<file path="src/rtl/axis_pkg.sv">
// Shared types for the credit-based stream sender.
package axis_pkg;

    typedef enum logic {
        CS_DOWN,
        CS_RUN
    } credit_state_e;

    localparam int DEFAULT_CREDITS = 4;

endpackage

</file>
<file path="src/rtl/axis_if.sv">
// AXI Stream beat interface (valid/ready/data) with source and sink views.
interface axis_if #(
    parameter int TDATA_WIDTH = 8
) ();

    logic                   tvalid;
    logic                   tready;
    logic [TDATA_WIDTH-1:0] tdata;

    modport m (output tvalid, output tdata, input  tready);
    modport s (input  tvalid, input  tdata, output tready);

endinterface

</file>
<file path="src/rtl/axis_credit_sender.sv">
// Credit-based stream transmitter: AXI Stream in, valid-only link out,
// sending only while the remote FIFO has advertised free slots.
module axis_credit_sender
    import axis_pkg::*;
#(
    parameter  int CREDITS     = DEFAULT_CREDITS,
    parameter  int TDATA_WIDTH = 8,   // must match the connected axis_if
    localparam int CNT_W       = $clog2(CREDITS + 1)
) (
    input  logic                   clk,
    input  logic                   rst,
    axis_if.s                      axis_sif,
    output logic                   link_valid,
    output logic [TDATA_WIDTH-1:0] link_data,
    input  logic                   credit_return,
    input  logic                   link_up,
    input  logic                   invalidate,
    output logic [CNT_W-1:0]       credits,
    output logic                   credit_ovf
);

    localparam logic [CNT_W-1:0] CRED_MAX = CNT_W'(CREDITS);

    if (CREDITS < 1) begin : g_bad_credits
        $error("axis_credit_sender: CREDITS must be >= 1");
    end
    if (TDATA_WIDTH <= 0) begin : g_bad_width
        $error("axis_credit_sender: TDATA_WIDTH must be > 0");
    end

    credit_state_e          state_q, state_d;
    logic [CNT_W-1:0]       credits_q, credits_d;
    logic                   tready_q, tready_d;
    logic                   link_valid_q, link_valid_d;
    logic [TDATA_WIDTH-1:0] link_data_q, link_data_d;
    logic                   credit_ovf_q, credit_ovf_d;
    logic                   send, ret;

    always_comb begin
        state_d      = state_q;
        credits_d    = credits_q;
        link_valid_d = 1'b0;
        link_data_d  = link_data_q;
        credit_ovf_d = credit_ovf_q;

        send = axis_sif.tvalid && tready_q;
        ret  = credit_return && (state_q == CS_RUN);

        case (state_q)
            CS_DOWN: if (link_up)  state_d = CS_RUN;
            CS_RUN:  if (!link_up) state_d = CS_DOWN;
            default: state_d = CS_DOWN;
        endcase

        if (send && !ret) begin
            credits_d = credits_q - CNT_W'(1);
        end else if (ret && !send) begin
            // A return with every slot already free is a protocol error upstream.
            if (credits_q == CRED_MAX) credit_ovf_d = 1'b1;
            else                       credits_d    = credits_q + CNT_W'(1);
        end

        if (state_d == CS_DOWN || invalidate) begin
            credits_d = CRED_MAX;
        end else if (send) begin
            link_valid_d = 1'b1;
            link_data_d  = axis_sif.tdata;
        end

        // Registered ready: looks ahead at next state and count, never at inputs directly.
        tready_d = (state_d == CS_RUN) && (credits_d != '0);
    end

    always_ff @(posedge clk) begin
        if (rst) begin
            state_q      <= CS_DOWN;
            credits_q    <= CRED_MAX;
            tready_q     <= 1'b0;
            link_valid_q <= 1'b0;
            link_data_q  <= '0;
            credit_ovf_q <= 1'b0;
        end else begin
            assert (!(send && credits_q == '0))
                else $error("axis_credit_sender: send with zero credits");
            state_q      <= state_d;
            credits_q    <= credits_d;
            tready_q     <= tready_d;
            link_valid_q <= link_valid_d;
            link_data_q  <= link_data_d;
            credit_ovf_q <= credit_ovf_d;
        end
    end

    assign axis_sif.tready = tready_q;
    assign link_valid      = link_valid_q;
    assign link_data       = link_data_q;
    assign credits         = credits_q;
    assign credit_ovf      = credit_ovf_q;

endmodule

</file>
<file path="src/flat_wrapper.sv">
// flat-port wrapper written by rule: the top's interface ports become plain ports
module axis_credit_sender_flat import axis_pkg::*;
#(
    parameter  int CREDITS     = DEFAULT_CREDITS,
    parameter  int TDATA_WIDTH = 8,                                      
    localparam int CNT_W       = $clog2(CREDITS + 1)
)
  (clk, rst, link_valid, link_data, credit_return, link_up, invalidate, credits, credit_ovf, axis_sif_tvalid, axis_sif_tdata, axis_sif_tready);
  axis_if #(.TDATA_WIDTH(TDATA_WIDTH)) axis_sif_i ();
  input  logic clk;
  input  logic rst;
  output logic link_valid;
  output logic [TDATA_WIDTH-1:0] link_data;
  input  logic credit_return;
  input  logic link_up;
  input  logic invalidate;
  output logic [CNT_W-1:0] credits;
  output logic credit_ovf;
  input wire logic [$bits(axis_sif_i.tvalid)-1:0] axis_sif_tvalid;
  input wire logic [$bits(axis_sif_i.tdata)-1:0] axis_sif_tdata;
  output wire logic [$bits(axis_sif_i.tready)-1:0] axis_sif_tready;
  assign axis_sif_i.tvalid = axis_sif_tvalid;
  assign axis_sif_i.tdata = axis_sif_tdata;
  assign axis_sif_tready = axis_sif_i.tready;
  axis_credit_sender #(.CREDITS(CREDITS), .TDATA_WIDTH(TDATA_WIDTH)) u_core (.clk(clk), .rst(rst), .axis_sif(axis_sif_i), .link_valid(link_valid), .link_data(link_data), .credit_return(credit_return), .link_up(link_up), .invalidate(invalidate), .credits(credits), .credit_ovf(credit_ovf));
endmodule
</file>
<file path="config.mk">
export PLATFORM = ihp-sg13g2
export DESIGN_NAME = axis_credit_sender_flat
export DESIGN_NICKNAME = d
export VERILOG_FILES = /design/src/rtl/axis_pkg.sv /design/src/rtl/axis_if.sv /design/src/rtl/axis_credit_sender.sv /design/src/flat_wrapper.sv
export SDC_FILE = /design/constraint.sdc
export NUM_CORES = 1
export LEC_CHECK = 0
export BUFFER_PORTS_ARGS = -buffer_cell sg13g2_buf_2
export CAP_MARGIN = 20
export CORE_MARGIN = 35
export CORE_UTILIZATION = 30
export DETAILED_ROUTE_END_ITERATION = 8
export MAX_ROUTING_LAYER = Metal4
export PLACE_DENSITY_LB_ADDON = 0.1
export SYNTH_ARGS = -nofsm -noshare
export SYNTH_HDL_FRONTEND = slang
export SYNTH_SLANG_ARGS = --single-unit
</file>
<file path="constraint.sdc">
create_clock -name clk -period 1.35 [get_ports clk]
set_input_delay 0.135 -clock clk [delete_from_list [all_inputs] [get_ports clk]]
set_output_delay 0.135 -clock clk [all_outputs]
set_load 0.005 [all_outputs]
</file>
# Yosys cells after proc, flatten, opt, wreduce, memory -nomap -nowiden
# Index checks and enable logic that the tools add are counted.
# classes
div_mod_pow,0
bitwise,3
n_eq_ne,1
n_shift,0
mux,6
n_lt_le_gt_ge,0
n_reduce_logical,12
add_sub_neg,2
multipliers,0
# op_table
operator,n
two-way mux 3 bit,4
logical AND 1 bit,5
"adder 3 x 1 -> 3 bit, second input constant",1
"equality test 3 bit, second input constant",1
NOT 1 bit,3
AND reduction 3 bit,1
nonzero test 3 bit,1
"subtractor 3 x 1 -> 3 bit, second input constant",1
logical NOT 1 bit,2
two-way mux 1 bit,2
AND reduction 2 bit,1
OR reduction 2 bit,1
logical OR 1 bit,1
# word_totals
rom_bits,0
register_bits,15
word_cells,30
inputBits,14
mem_count,0
out_inout_bits,14
mem_bits_rw,0
latchBits,0

# Depth between registers and ports, before layout
# Gate-level depths: netlist of the first run.
# logic_depth
depth_word,8
ltp_mapped,5
ltp_nobuf,4

# Least setup slack after synthesis of the first run
# Ideal clock, no wire load.
# synth_path
path_kind,register to register
start,"register u_core.tready_q, in the netlist u_core.axis_sif.tready"
end,"register u_core.tready_q, in the netlist u_core.axis_sif.tready"
slack_ns,0.548
synth_period_minus_slack_ns,0.802
t_arrival_ns,0.682
setup_ns,0.121
path_stages_with_launch,6
path_buffers,1
path_cell_list,dfrbpq_1 > and2_2 > buf_8 > xnor2_1 > and4_1 > nor4_2
# synth_between
elab_chain_len,8
# synth_rtl
item,line_no,source
start: declaration,axis_credit_sender.sv:33,"logic tready_q, tready_d;"
start signal: assignment,axis_credit_sender.sv:87,tready_q <= tready_d;
logical AND 1 bit (*),axis_credit_sender.sv:46,send = axis_sif.tvalid && tready_q;
logical NOT 1 bit,axis_credit_sender.sv:57,end else if (ret && !send) begin
logical AND 1 bit,axis_credit_sender.sv:57,
two-way mux 3 bit,axis_credit_sender.sv:57,
two-way mux 3 bit (*),axis_credit_sender.sv:55,if (send && !ret) begin
two-way mux 3 bit (*),axis_credit_sender.sv:63,if (state_d == CS_DOWN || invalidate) begin
nonzero test 3 bit (*),axis_credit_sender.sv:71,tready_d = (state_d == CS_RUN) && (credits_d != '0);
logical AND 1 bit (*),axis_credit_sender.sv:71,
# Mark *: on every way between the ends. The rest lies on a longest branch, timed or not.
# A chain may end at the register's enable or synchronous reset.

# Worst setup path in the final report of the first run
# layout_path
start,"register u_core.tready_q, in the netlist u_core.axis_sif.tready"
end,"register u_core.credits_q[1], in the netlist u_core.credits[1]"
# layout_between
elab_chain_len,6
# layout_rtl
item,line_no,source
logical AND 1 bit (*),axis_credit_sender.sv:46,
logical NOT 1 bit,axis_credit_sender.sv:57,
logical AND 1 bit,axis_credit_sender.sv:57,
two-way mux 3 bit,axis_credit_sender.sv:57,
two-way mux 3 bit (*),axis_credit_sender.sv:55,
two-way mux 3 bit (*),axis_credit_sender.sv:63,
end signal: assignment,axis_credit_sender.sv:86,credits_q <= credits_d;
end: declaration,axis_credit_sender.sv:32,"logic [CNT_W-1:0] credits_q, credits_d;"
# Marked as above.

==> results of run 1 <==
-- path summary, 6_finish.rpt --
kind | start | to | slack [ns] | cells past startpoint
worst max-delay path | u_core.axis_sif.tready$_SDFF_PP0_ | u_core.credits[1]$_SDFF_PP0_ | 0.51 | 4
worst min-delay path | axis_sif_tdata[1] | u_core.link_data[1]$_SDFFE_PP0P_ | 0.11 | 3
worst max register to register | u_core.axis_sif.tready$_SDFF_PP0_ | u_core.credits[1]$_SDFF_PP0_ | 0.51 | 4
worst min register to register | u_core.credit_ovf$_SDFFE_PP0P_ | u_core.credit_ovf$_SDFFE_PP0P_ | 0.30 | 2
-- state kept, by name, indices dropped and copies added, names as in the netlist --
name	flops
u_core.axis_sif.tready	1
u_core.credit_ovf	1
u_core.credits	3
u_core.link_data	8
u_core.link_valid	1
u_core.state_q	1
-- per-layer routing --
metal   part of all wire  up-vias  global-route usage
Metal5                 0        -                   -
Metal4             0.021        0                   0
Metal3              0.43       15             0.03831
Metal2              0.55      279             0.06152
Metal1                 -      374                   -
-- Yosys cell counts (all sizes together) --
master | instances | area, um2
and4 | 1 | 14.52
nor2 | 8 | 61.69
nor4 | 1 | 21.77
nand4 | 3 | 32.66
a21oi | 12 | 108.9
or3 | 1 | 12.70
inv | 4 | 21.77
or4 | 1 | 14.52
nand2 | 20 | 152.4
xnor2 | 1 | 14.52
and3 | 1 | 12.70
nand2b | 1 | 9.072
tiehi | 1 | 7.258
nand3b | 1 | 12.70
nor2b | 2 | 21.77
dfrbpq | 15 | 734.8
o21ai | 3 | 27.22
buf | 3 | 54.43
and2 | 2 | 21.77
nand3 | 2 | 18.14
nor3 | 2 | 25.40
-- logic make-up (layout without fill, tap and decap cells) --
logic type                after synthesis  after routing  share of synthesized area
and+or+nand+nor                        46             46                     0.3083
AOI/OAI and AO/OA                      15             15                    0.09715
DFF                                    15             15                     0.5246
buffers and inverters                   7             39                    0.05440
other                                   1             15                   0.005181
xor gates and xnor gates                1              1                    0.01036
-- stage by stage --
| stage | instances | instance area [um2] |
|---|---|---|
| after floorplan | 99 | 1502 |
| after global placement | 125 | 1707 |
| after detailed placement | 125 | 1707 |
| after CTS | 131 | 1758 |
| after global routing | 131 | 1758 |
| final | 131 | 1758 |
-- cell type report --
cell class	instances	area [um2]	area share
clock buffers	5	45.36	0.02580
clock inverters	1	5.443	0.003096
inverters	4	21.77	0.01238
multi-input cells	62	582.4	0.3313
flip-flops and latches	15	734.8	0.4180
tie cells	15	108.9	0.06192
repair buffers	29	259.5	0.1476
-- power groups by stage --
stage | Clock, mW | Sequential [mW] | Combinational, mW
after floorplan | 0 | 0.616 | 0.0303
after global placement | 0 | 0.616 | 0.0514
after detailed placement | 0 | 0.617 | 0.0516
after CTS | 0.193 | 0.607 | 0.0517
after global routing | 0.206 | 0.607 | 0.0577
final | 0.182 | 0.608 | 0.0514
-- worst reg2reg max path: stages, from the launching register on --
cell	delay, ns
dfrbpq_1	0.21
nand2_2	0.11
nor3_1	0.18
or3_1	0.12
and3_1	0.11
==> run_results.csv, run 1 <==
group,metric,value,unit
run_status,status,"completed",
place,hpwl,2698,um
timing,layout_setup_ws,0.5105,ns
run,drv_cap,0,
clock_tree,cts_setup_buffers,0,
timing,finalSetupTns,0,ns
clock_tree,clk_latency,0.19,ns
clock_tree,cts_made_buffers,5,
power,pwr-share-seq,0.723,
synth,ys_types,26,
timing,setup_violations,0,
clock_tree,clkTransAtPathRegs,0.06,ns
worst_setup_path,cp_max_fo,6,
worst_setup_path,slowest_stage,"dfrbpq_1",
timing,slew_headroom,0.9299,
timing,max_freq,1.191,GHz
global_route,grt_max_degree,9,
global_route,grt_pass1_wl,4874,um
layout,nets,146,
place,dp_slack,0.5155,ns
floorplanning,die_area,0.01914,mm2
global_route,antenna_found_initial,0,
worst_setup_path,cp-start-kind,"register",
worst_setup_path,path_buf_inv,0,
layout,utilization,0.4014,
timing,clock_skew,0.01085,ns
clock_tree,cts.repair.resized,0,
floorplanning,rows,17,
route,finalWirelength,3279,um
route,drc,0,
worst_setup_path,path_cells,"nand2_2 > nor3_1 > or3_1 > and3_1",
min_path,hold_class,"in2reg",
synth,synth_area,0.001401,mm2
place,gp_congestion,0.6169,
floorplanning,die_w,138.3,um
timing,tightestPinTransition,0.1758,ns
layout,area_growth,25.52,%
worst_setup_path,required,1.42,ns
layout,layout-drive-gt1-share,0.3053,
route,vias,668,
floorplanning,io_pins,28,
synth,synth.avg_cell_area,16.48,um2
timing,drv_fanout,0,
timing,period_minus_slack,0.8395,ns
layout,final_cell_mix,"buf_2 (32), nand2_1 (18), dfrbpq_1 (15), tiehi (15), a21oi_1 (12)",
clock_tree,root_buffer,"buf_2",
route,ant_nets,0,
place,port-buffer-count,27,
clock_tree,cts_tree,"done",
power,total_power,0.8405,mW
clock_tree,cts_max_level,2,
global_route,grt_pass1_vias,687,
power,power_switching,0.1377,mW
power,comb_power_share,0.061,
worst_setup_path,crit_arrival,0.91,ns
layout,n_antenna_cell,0,
route,route.metal3.wl,1421,um
power,p_clk_frac,0.216,
route,wl_per_cell,25.03,um
layout,final_common_cell,"buf_2",
synth,seq_area_frac_synth,0.5246,
clock_tree,numClockSinks,15,
worst_setup_path,slowest_delay,0.21,ns
clock_tree,cts_hold_buf,0,
synth,synthCells,85,
route,drt-initial-drc-count,33,
timing,rsz0062_at_grt,"false",
floorplanning,nWellTaps,0,
floorplanning,initial_utilization,0.3198,
global_route,grt-ovfl-total,0,
clock_tree,clock_path_buffers,2,
route,wl_metal4,69,um
timing,drv_slew,0,
timing,fin_crit_sh,0.6219,
synth,yosys_warnings,1,
layout,fillCellCount,297,
power,p_leak,165.7,nW
power,p_per_area,478.0,mW/mm2
floorplanning,core-area,0.004380,mm2
timing,hold_ws,0.1077,ns
worst_setup_path,path_class,"reg2reg",
power,p_int,0.7026,mW
route,metal2_length,1788,um
worst_setup_path,worst_setup_path_end_kind,"register",
power,ir_worst_vdd,0.002903,V
floorplanning,dieHeight,138.3,um
worst_setup_path,path_delay_family,"simple AND/OR/NAND/NOR gates",
route,via_per_inst,5.099,
route,first_pass_iters,4,
power,swShare,0.1639,
synth,ys_ff_latch,15,
timing,hold_viol_final,0,
global_route,grt_usage,0.03368,
No activity file was read; power rests on OpenSTA's default activity.
==> run 2, diff against run 1 <==
--- a/config.mk
+++ b/config.mk
@@ -5,6 +5,7 @@
 export SDC_FILE = /design/constraint.sdc
 export NUM_CORES = 1
 export LEC_CHECK = 0
+export ABC_AREA = 1
 export BUFFER_PORTS_ARGS = -buffer_cell sg13g2_buf_2
 export CAP_MARGIN = 20
 export CORE_MARGIN = 35
==> constraint.sdc (replaced) <==
create_clock -name clk -period 0.8 [get_ports clk]
set_input_delay 0.08 -clock clk [delete_from_list [all_inputs] [get_ports clk]]
set_output_delay 0.08 -clock clk [all_outputs]
set_load 0.005 [all_outputs]
==> run 2 against run 1 <==
Net effect: the run now ends with setup timing unresolved; non-clock buffer count increased by 9; critical path depth increased by 4; synthesized cell count shrank 1.2%; clock-buffer cell count stayed put; clock skew down 0.0053 ns; die area shrank 3.2%; largest cell class unchanged.
==> run_results.csv, run 2 <==
group,metric,value,unit
floorplanning,rows,16,
global_route,grt_pass1_wl,4334,um
timing,setup_violations,12,
timing,slew_headroom,0.9446,
timing,fin_crit_sh,1.112,
power,ir_worst_vdd,0.003668,V
route,wl_metal4,35,um
synth,synth.area.top_cells,"dfrbpq_1 (56%), a21oi_1 (6.9%), o21ai_1 (6.2%)",
min_path,hold_end,"u_core.state_q$_SDFF_PP0_",
synth,netlist_top_cells_count,"dfrbpq_1 (15), inv_1 (12), a21oi_1 (10)",
worst_setup_path,worst_setup_path_end_kind,"register",
min_path,min_delay_path_depth,3,
place,port-buffer-count,27,
synth,ys_ff_latch,15,
clock_tree,clkTransAtPathRegs,0.05,ns
clock_tree,clk_latency,0.18,ns
floorplanning,dieHeight,136.1,um
synth,seq_area_frac_synth,0.5602,
worst_setup_path,rrSetupSlack,-0.09,ns
clock_tree,root_buffer,"buf_2",
power,p_leak,140.1,nW
route,drt-initial-drc-count,27,
floorplanning,initial_utilization,0.3298,
layout,area_growth,40.25,%
clock_tree,cts_max_level,2,
timing,drv_slew,0,
global_route,antenna_found_initial,0,
synth,synth.avg_cell_area,15.62,um2
synth,synthCells,84,
worst_setup_path,worstReg2RegEnd,"u_core.axis_sif.tready$_SDFF_PP0_",
place,gp_congestion,0.6046,
synth,ys_types,17,
timing,layout_setup_ws,-0.08956,ns
power,total_power,1.430,mW
route,finalWirelength,3052,um
clock_tree,clock_path_buffers,2,
global_route,grt_usage,0.03210,
run,drv_cap,0,
floorplanning,io_pins,28,
layout,final_cell_mix,"buf_2 (33), tiehi (15), inv_1 (13), dfrbpq_1 (13), a21oi_1 (10)",
global_route,grt_pass1_vias,662,
floorplanning,nWellTaps,0,
worst_setup_path,cp-start-kind,"register",
layout,layout-drive-gt1-share,0.3546,
route,first_pass_iters,4,
timing,clock_skew,0.005548,ns
synth,yosys_warnings,1,
place,hpwl,2505,um
worst_setup_path,cp_max_fo,5,
worst_setup_path,rr_worst_depth,8,
worst_setup_path,required,0.87,ns
floorplanning,die_area,0.01853,mm2
route,vias,654,
power,p_per_area,777.4,mW/mm2
run_status,violations,"setup timing",
synth,synth.most_common_cell,"dfrbpq_1",
worst_setup_path,r2r_start,"u_core.axis_sif.tready$_SDFF_PP0_",
min_path,hold_class,"in2reg",
route,drc,0,
route,via_per_inst,4.638,
layout,fillCellCount,262,
synth,synth.top_cell.area_share,0.5602,
layout,stdcell_count,141,
clock_tree,cts_made_buffers,5,
layout,final_common_cell,"buf_2",
route,ant_nets,0,
synth,synth_area,0.001312,mm2
synth,post-synth-top-area-cell,"dfrbpq_1",
synth,ys.flop_type,"dfrbpq_1",
timing,rsz0062_at_grt,"true",
route,wl_per_cell,21.65,um
timing,drv_fanout,0,
place,dp_cells,134,
global_route,grt_max_degree,9,
worst_setup_path,crit_arrival,0.96,ns
layout,nets,156,
min_path,hold_path_startpoint,"link_up",
route,route.metal3.wl,1391,um
worst_setup_path,path_class,"reg2reg",
floorplanning,core-area,0.003977,mm2
timing,tightestPinTransition,0.1390,ns
timing,finalSetupTns,-0.7631,ns
layout,n_antenna_cell,0,
clock_tree,numClockSinks,15,
timing,max_freq,1.124,GHz
floorplanning,die_w,136.1,um
run_status,status,"finished with violations",
global_route,grt-ovfl-total,0,
layout,largest_reg_flops,8,
timing,hold_viol_final,0,
clock_tree,cts_tree,"done",
timing,period_minus_slack,0.8896,ns
route,metal2_length,1626,um
## run 2: cells by family (layout without fill, tap and decap cells)
group / count (synthesis) / in the layout / synth area share
other: 1 / 15 / 0.005533
and+or+nand+nor: 33 / 33 / 0.2199
buffers and inverters: 16 / 59 / 0.08299
DFF: 15 / 15 / 0.5602
AOI/OAI and AO/OA: 19 / 19 / 0.1314
## run 2: stage by stage
step           utilization  hold WS [ns]  area (um2)  setup WS (ns)
5_1_grt             0.4626       0.04309        1840        -0.1586
3_3_place_gp        0.4343        0.2469        1727       -0.07159
3_5_place_dp        0.4343        0.2476        1727       -0.07139
6_report            0.4626       0.05880        1840       -0.08956
4_1_cts             0.4535       0.04499        1804       -0.07533
2_1_floorplan            -        0.1327        1413       0.007261
## run 2: worst max-delay path by stage
stage                                            startpoint                           endpoint  slack, ns
after global routing      u_core.axis_sif.tready$_SDFF_PP0_  u_core.axis_sif.tready$_SDFF_PP0_      -0.16
after global placement         u_core.credits[0]$_SDFF_PP0_  u_core.axis_sif.tready$_SDFF_PP0_      -0.07
after CTS                 u_core.axis_sif.tready$_SDFF_PP0_  u_core.axis_sif.tready$_SDFF_PP0_      -0.08
after detailed placement       u_core.credits[0]$_SDFF_PP0_  u_core.axis_sif.tready$_SDFF_PP0_      -0.07
after floorplan                u_core.credits[0]$_SDFF_PP0_  u_core.axis_sif.tready$_SDFF_PP0_      0.007
final                     u_core.axis_sif.tready$_SDFF_PP0_  u_core.axis_sif.tready$_SDFF_PP0_      -0.09
## run 2: what timing repair did
item | 4_1_cts | 5_1_grt
setup endpoints to repair | 11 | 13
hold buffers | 0 | 0
setup buffers | 1 | 0
resized for setup | 2 | 7
pin swaps | 6 | 3
gates cloned | 0 | 0
## run 2: layer usage
layer,GRT usage,share of wire
Metal4,0,0.011
Metal2,0.05215,0.53
Metal5,-,0
Metal3,0.04163,0.46
## run 2: final cells by class
cell class	count	area, um2	share of cell area
timing repair buffer	38	375.6	0.2041
clock inverter	1	5.443	0.002959
sequential	15	738.5	0.4014
inverter	15	94.35	0.05128
clock buffer	5	45.36	0.02465
multi-input combinational	52	471.7	0.2564
tie	15	108.9	0.05917
## run 2: critical path, cell delays in order, from the launching register on
cell	delay [ns]
dfrbpq_2	0.20
nand2_2	0.10
inv_4	0.05
nand3_1	0.11
nand3_1	0.08
nand2_2	0.05
nor2_2	0.06
nor2b_2	0.10
nor2b_1	0.03
## run 2: power breakdown
group | switching (mW) | internal (mW)
registers | 0.00554 | 1.03
logic | 0.0538 | 0.0490
clock network | 0.168 | 0.127
==> run 3, diff against run 2 <==
--- a/config.mk
+++ b/config.mk
@@ -8,9 +8,9 @@
 export ABC_AREA = 1
 export BUFFER_PORTS_ARGS = -buffer_cell sg13g2_buf_2
 export CAP_MARGIN = 20
-export CORE_MARGIN = 35
-export CORE_UTILIZATION = 30
+export CORE_AREA = 35 35 98 101
 export DETAILED_ROUTE_END_ITERATION = 8
+export DIE_AREA = 0 0 133 136
 export MAX_ROUTING_LAYER = Metal4
 export PLACE_DENSITY_LB_ADDON = 0.1
 export SYNTH_ARGS = -nofsm -noshare
==> run 3 against run 2 <==
Net effect: setup slack gained 0.0046 ns; register-to-register slack is essentially flat; global-route usage grew 0.20 points; clock power is essentially flat; non-clock buffer count grew 6; die area shrank 2.4%; the run still ends with setup timing unresolved; sequential power is essentially flat; maximum frequency grew 0.52%; sequential share of layout area shrank 1.5 points; clock-buffer cell count is the same.
==> run_results.csv, run 3 (synthesis results as in run 2) <==
group,metric,value,unit
power,p_leak,126.8,nW
floorplanning,rows,16,
route,drt-initial-drc-count,12,
timing,period_minus_slack,0.8850,ns
global_route,grt_pass1_wl,4507,um
place,hpwl,2473,um
timing,rsz0062_at_grt,"true",
layout,area_growth,45.64,%
global_route,grt_usage,0.03414,
timing,slew_headroom,0.9472,
timing,max_freq,1.130,GHz
place,gp_congestion,0.6111,
power,pwr-share-seq,0.717,
layout,final_cell_mix,"buf_2 (32), tiehi (15), inv_1 (13), dfrbpq_1 (13), buf_1 (12)",
layout,nets,162,
clock_tree,root_buffer,"buf_2",
run_status,status,"finished with violations",
floorplanning,die_area,0.01809,mm2
floorplanning,nWellTaps,0,
power,swShare,0.1588,
timing,finalSetupTns,-0.4145,ns
route,finalWirelength,3020,um
timing,layout_setup_ws,-0.08499,ns
power,ir_worst_vdd,0.005644,V
worst_setup_path,cp_max_fo,3,
route,route.metal3.wl,1414,um
layout,fillCellCount,236,
min_path,hold_class,"in2reg",
route,metal2_length,1603,um
timing,fin_crit_sh,1.106,
route,first_pass_iters,3,
clock_tree,numClockSinks,15,
worst_setup_path,worst_setup_path_end_kind,"register",
power,power_switching,0.2286,mW
worst_setup_path,path_class,"reg2reg",
route,drc,0,
worst_setup_path,crit_arrival,0.95,ns
power,p_per_area,753.5,mW/mm2
power,p_clk_frac,0.205,
clock_tree,clock_path_buffers,2,
layout,layout-drive-gt1-share,0.3401,
power,comb_power_share,0.078,
timing,clock_skew,0.003601,ns
global_route,antenna_found_initial,0,
worst_setup_path,cp-start-kind,"register",
global_route,grt_pass1_vias,701,
floorplanning,dieHeight,136,um
place,port-buffer-count,27,
timing,hold_viol_final,0,
floorplanning,initial_utilization,0.3449,
timing,setup_violations,12,
global_route,grt-ovfl-total,0,
clock_tree,cts_made_buffers,5,
worst_setup_path,required,0.87,ns
layout,n_antenna_cell,0,
power,total_power,1.440,mW
floorplanning,core-area,0.003803,mm2
timing,drv_slew,0,
clock_tree,clkTransAtPathRegs,0.05,ns
power,p_int,1.211,mW
timing,drv_fanout,0,
layout,largest_reg_flops,8,
floorplanning,die_w,133,um
run_status,violations,"setup timing",
clock_tree,clk_latency,0.18,ns
layout,final_common_cell,"buf_2",
route,ant_nets,0,
route,vias,664,
route,wl_per_cell,20.54,um
clock_tree,cts_hold_buf,0,
floorplanning,io_pins,28,
worst_setup_path,rrSetupSlack,-0.08,ns
run,drv_cap,0,
route,wl_metal4,2,um
clock_tree,cts_max_level,2,
route,via_per_inst,4.517,
timing,tightestPinTransition,0.1323,ns
global_route,grt_max_degree,9,
clock_tree,cts_tree,"done",
run 3: cell count changes in the layout (fill, tap and decap cells not counted), sizes merged:
cell / previous run / this run
buf: 43 / 49
run 3: area by class of cell:
| class | count | area, um2 | share of cell area |
|---|---|---|---|
| tie cells | 15 | 108.9 | 0.05698 |
| clock inverters | 1 | 5.443 | 0.002849 |
| flip-flops and latches | 15 | 738.5 | 0.3865 |
| repair buffers | 44 | 450.0 | 0.2355 |
| clock buffers | 5 | 45.36 | 0.02374 |
| inverters | 15 | 94.35 | 0.04938 |
| multi-input cells | 52 | 468.1 | 0.2450 |
run 3: repair_timing:
action / 4_1_cts / 5_1_grt
gates resized for setup: 1 / 9
pin swaps: 6 / 8
endpoints found under the setup margin: 4 / 13
setup buffers: 3 / 3
run 3: metrics by stage:
stage	utilization	hold WS, ns	std cells	area [um2]	setup WS (ns)
2_1_floorplan	-	0.1327	98	1413	0.007261
3_3_place_gp	0.4614	0.2500	135	1755	-0.05971
6_report	0.5024	0.05815	147	1911	-0.08499
4_1_cts	0.4809	0.04739	144	1829	-0.07180
3_5_place_dp	0.4614	0.2493	135	1755	-0.06214
5_1_grt	0.5024	0.03648	147	1911	-0.1949
run 3: power by group through the flow:
stage,Combinational (mW),Sequential (mW),Clock [mW]
after floorplan,0.0456,1.05,0
after global placement,0.102,1.04,0
after detailed placement,0.102,1.05,0
after CTS,0.104,1.03,0.318
after global routing,0.126,1.03,0.350
final,0.112,1.03,0.296
run 3: path summary, 6_finish.rpt:
kind	from	to	cells after the start
setup / recovery	u_core.state_q$_SDFF_PP0_	u_core.axis_sif.tready$_SDFF_PP0_	10
hold reg to reg	u_core.link_data[3]$_SDFFE_PP0P_	u_core.link_data[3]$_SDFFE_PP0P_	2
hold / removal	rst	u_core.link_valid$_SDFF_PP0_	2
setup reg to reg	u_core.state_q$_SDFF_PP0_	u_core.axis_sif.tready$_SDFF_PP0_	10
run 3: worst max-delay path, stage by stage, from the launching register on:
cell	delay, ns
dfrbpq_1	0.18
nand2_2	0.08
inv_4	0.04
buf_1	0.08
nor2_1	0.05
nand2_1	0.04
nand3_1	0.07
nand2b_1	0.11
nand2_1	0.05
nor2b_1	0.03
nor2b_1	0.04
run 3: per-layer routing:
layer / vias up / part of all wire / track usage
Metal1: 388 / - / -
Metal2: 274 / 0.53 / 0.05325
Metal3: 2 / 0.47 / 0.04573
Metal4: 0 / 0.00066 / 0
Metal5: - / 0 / -
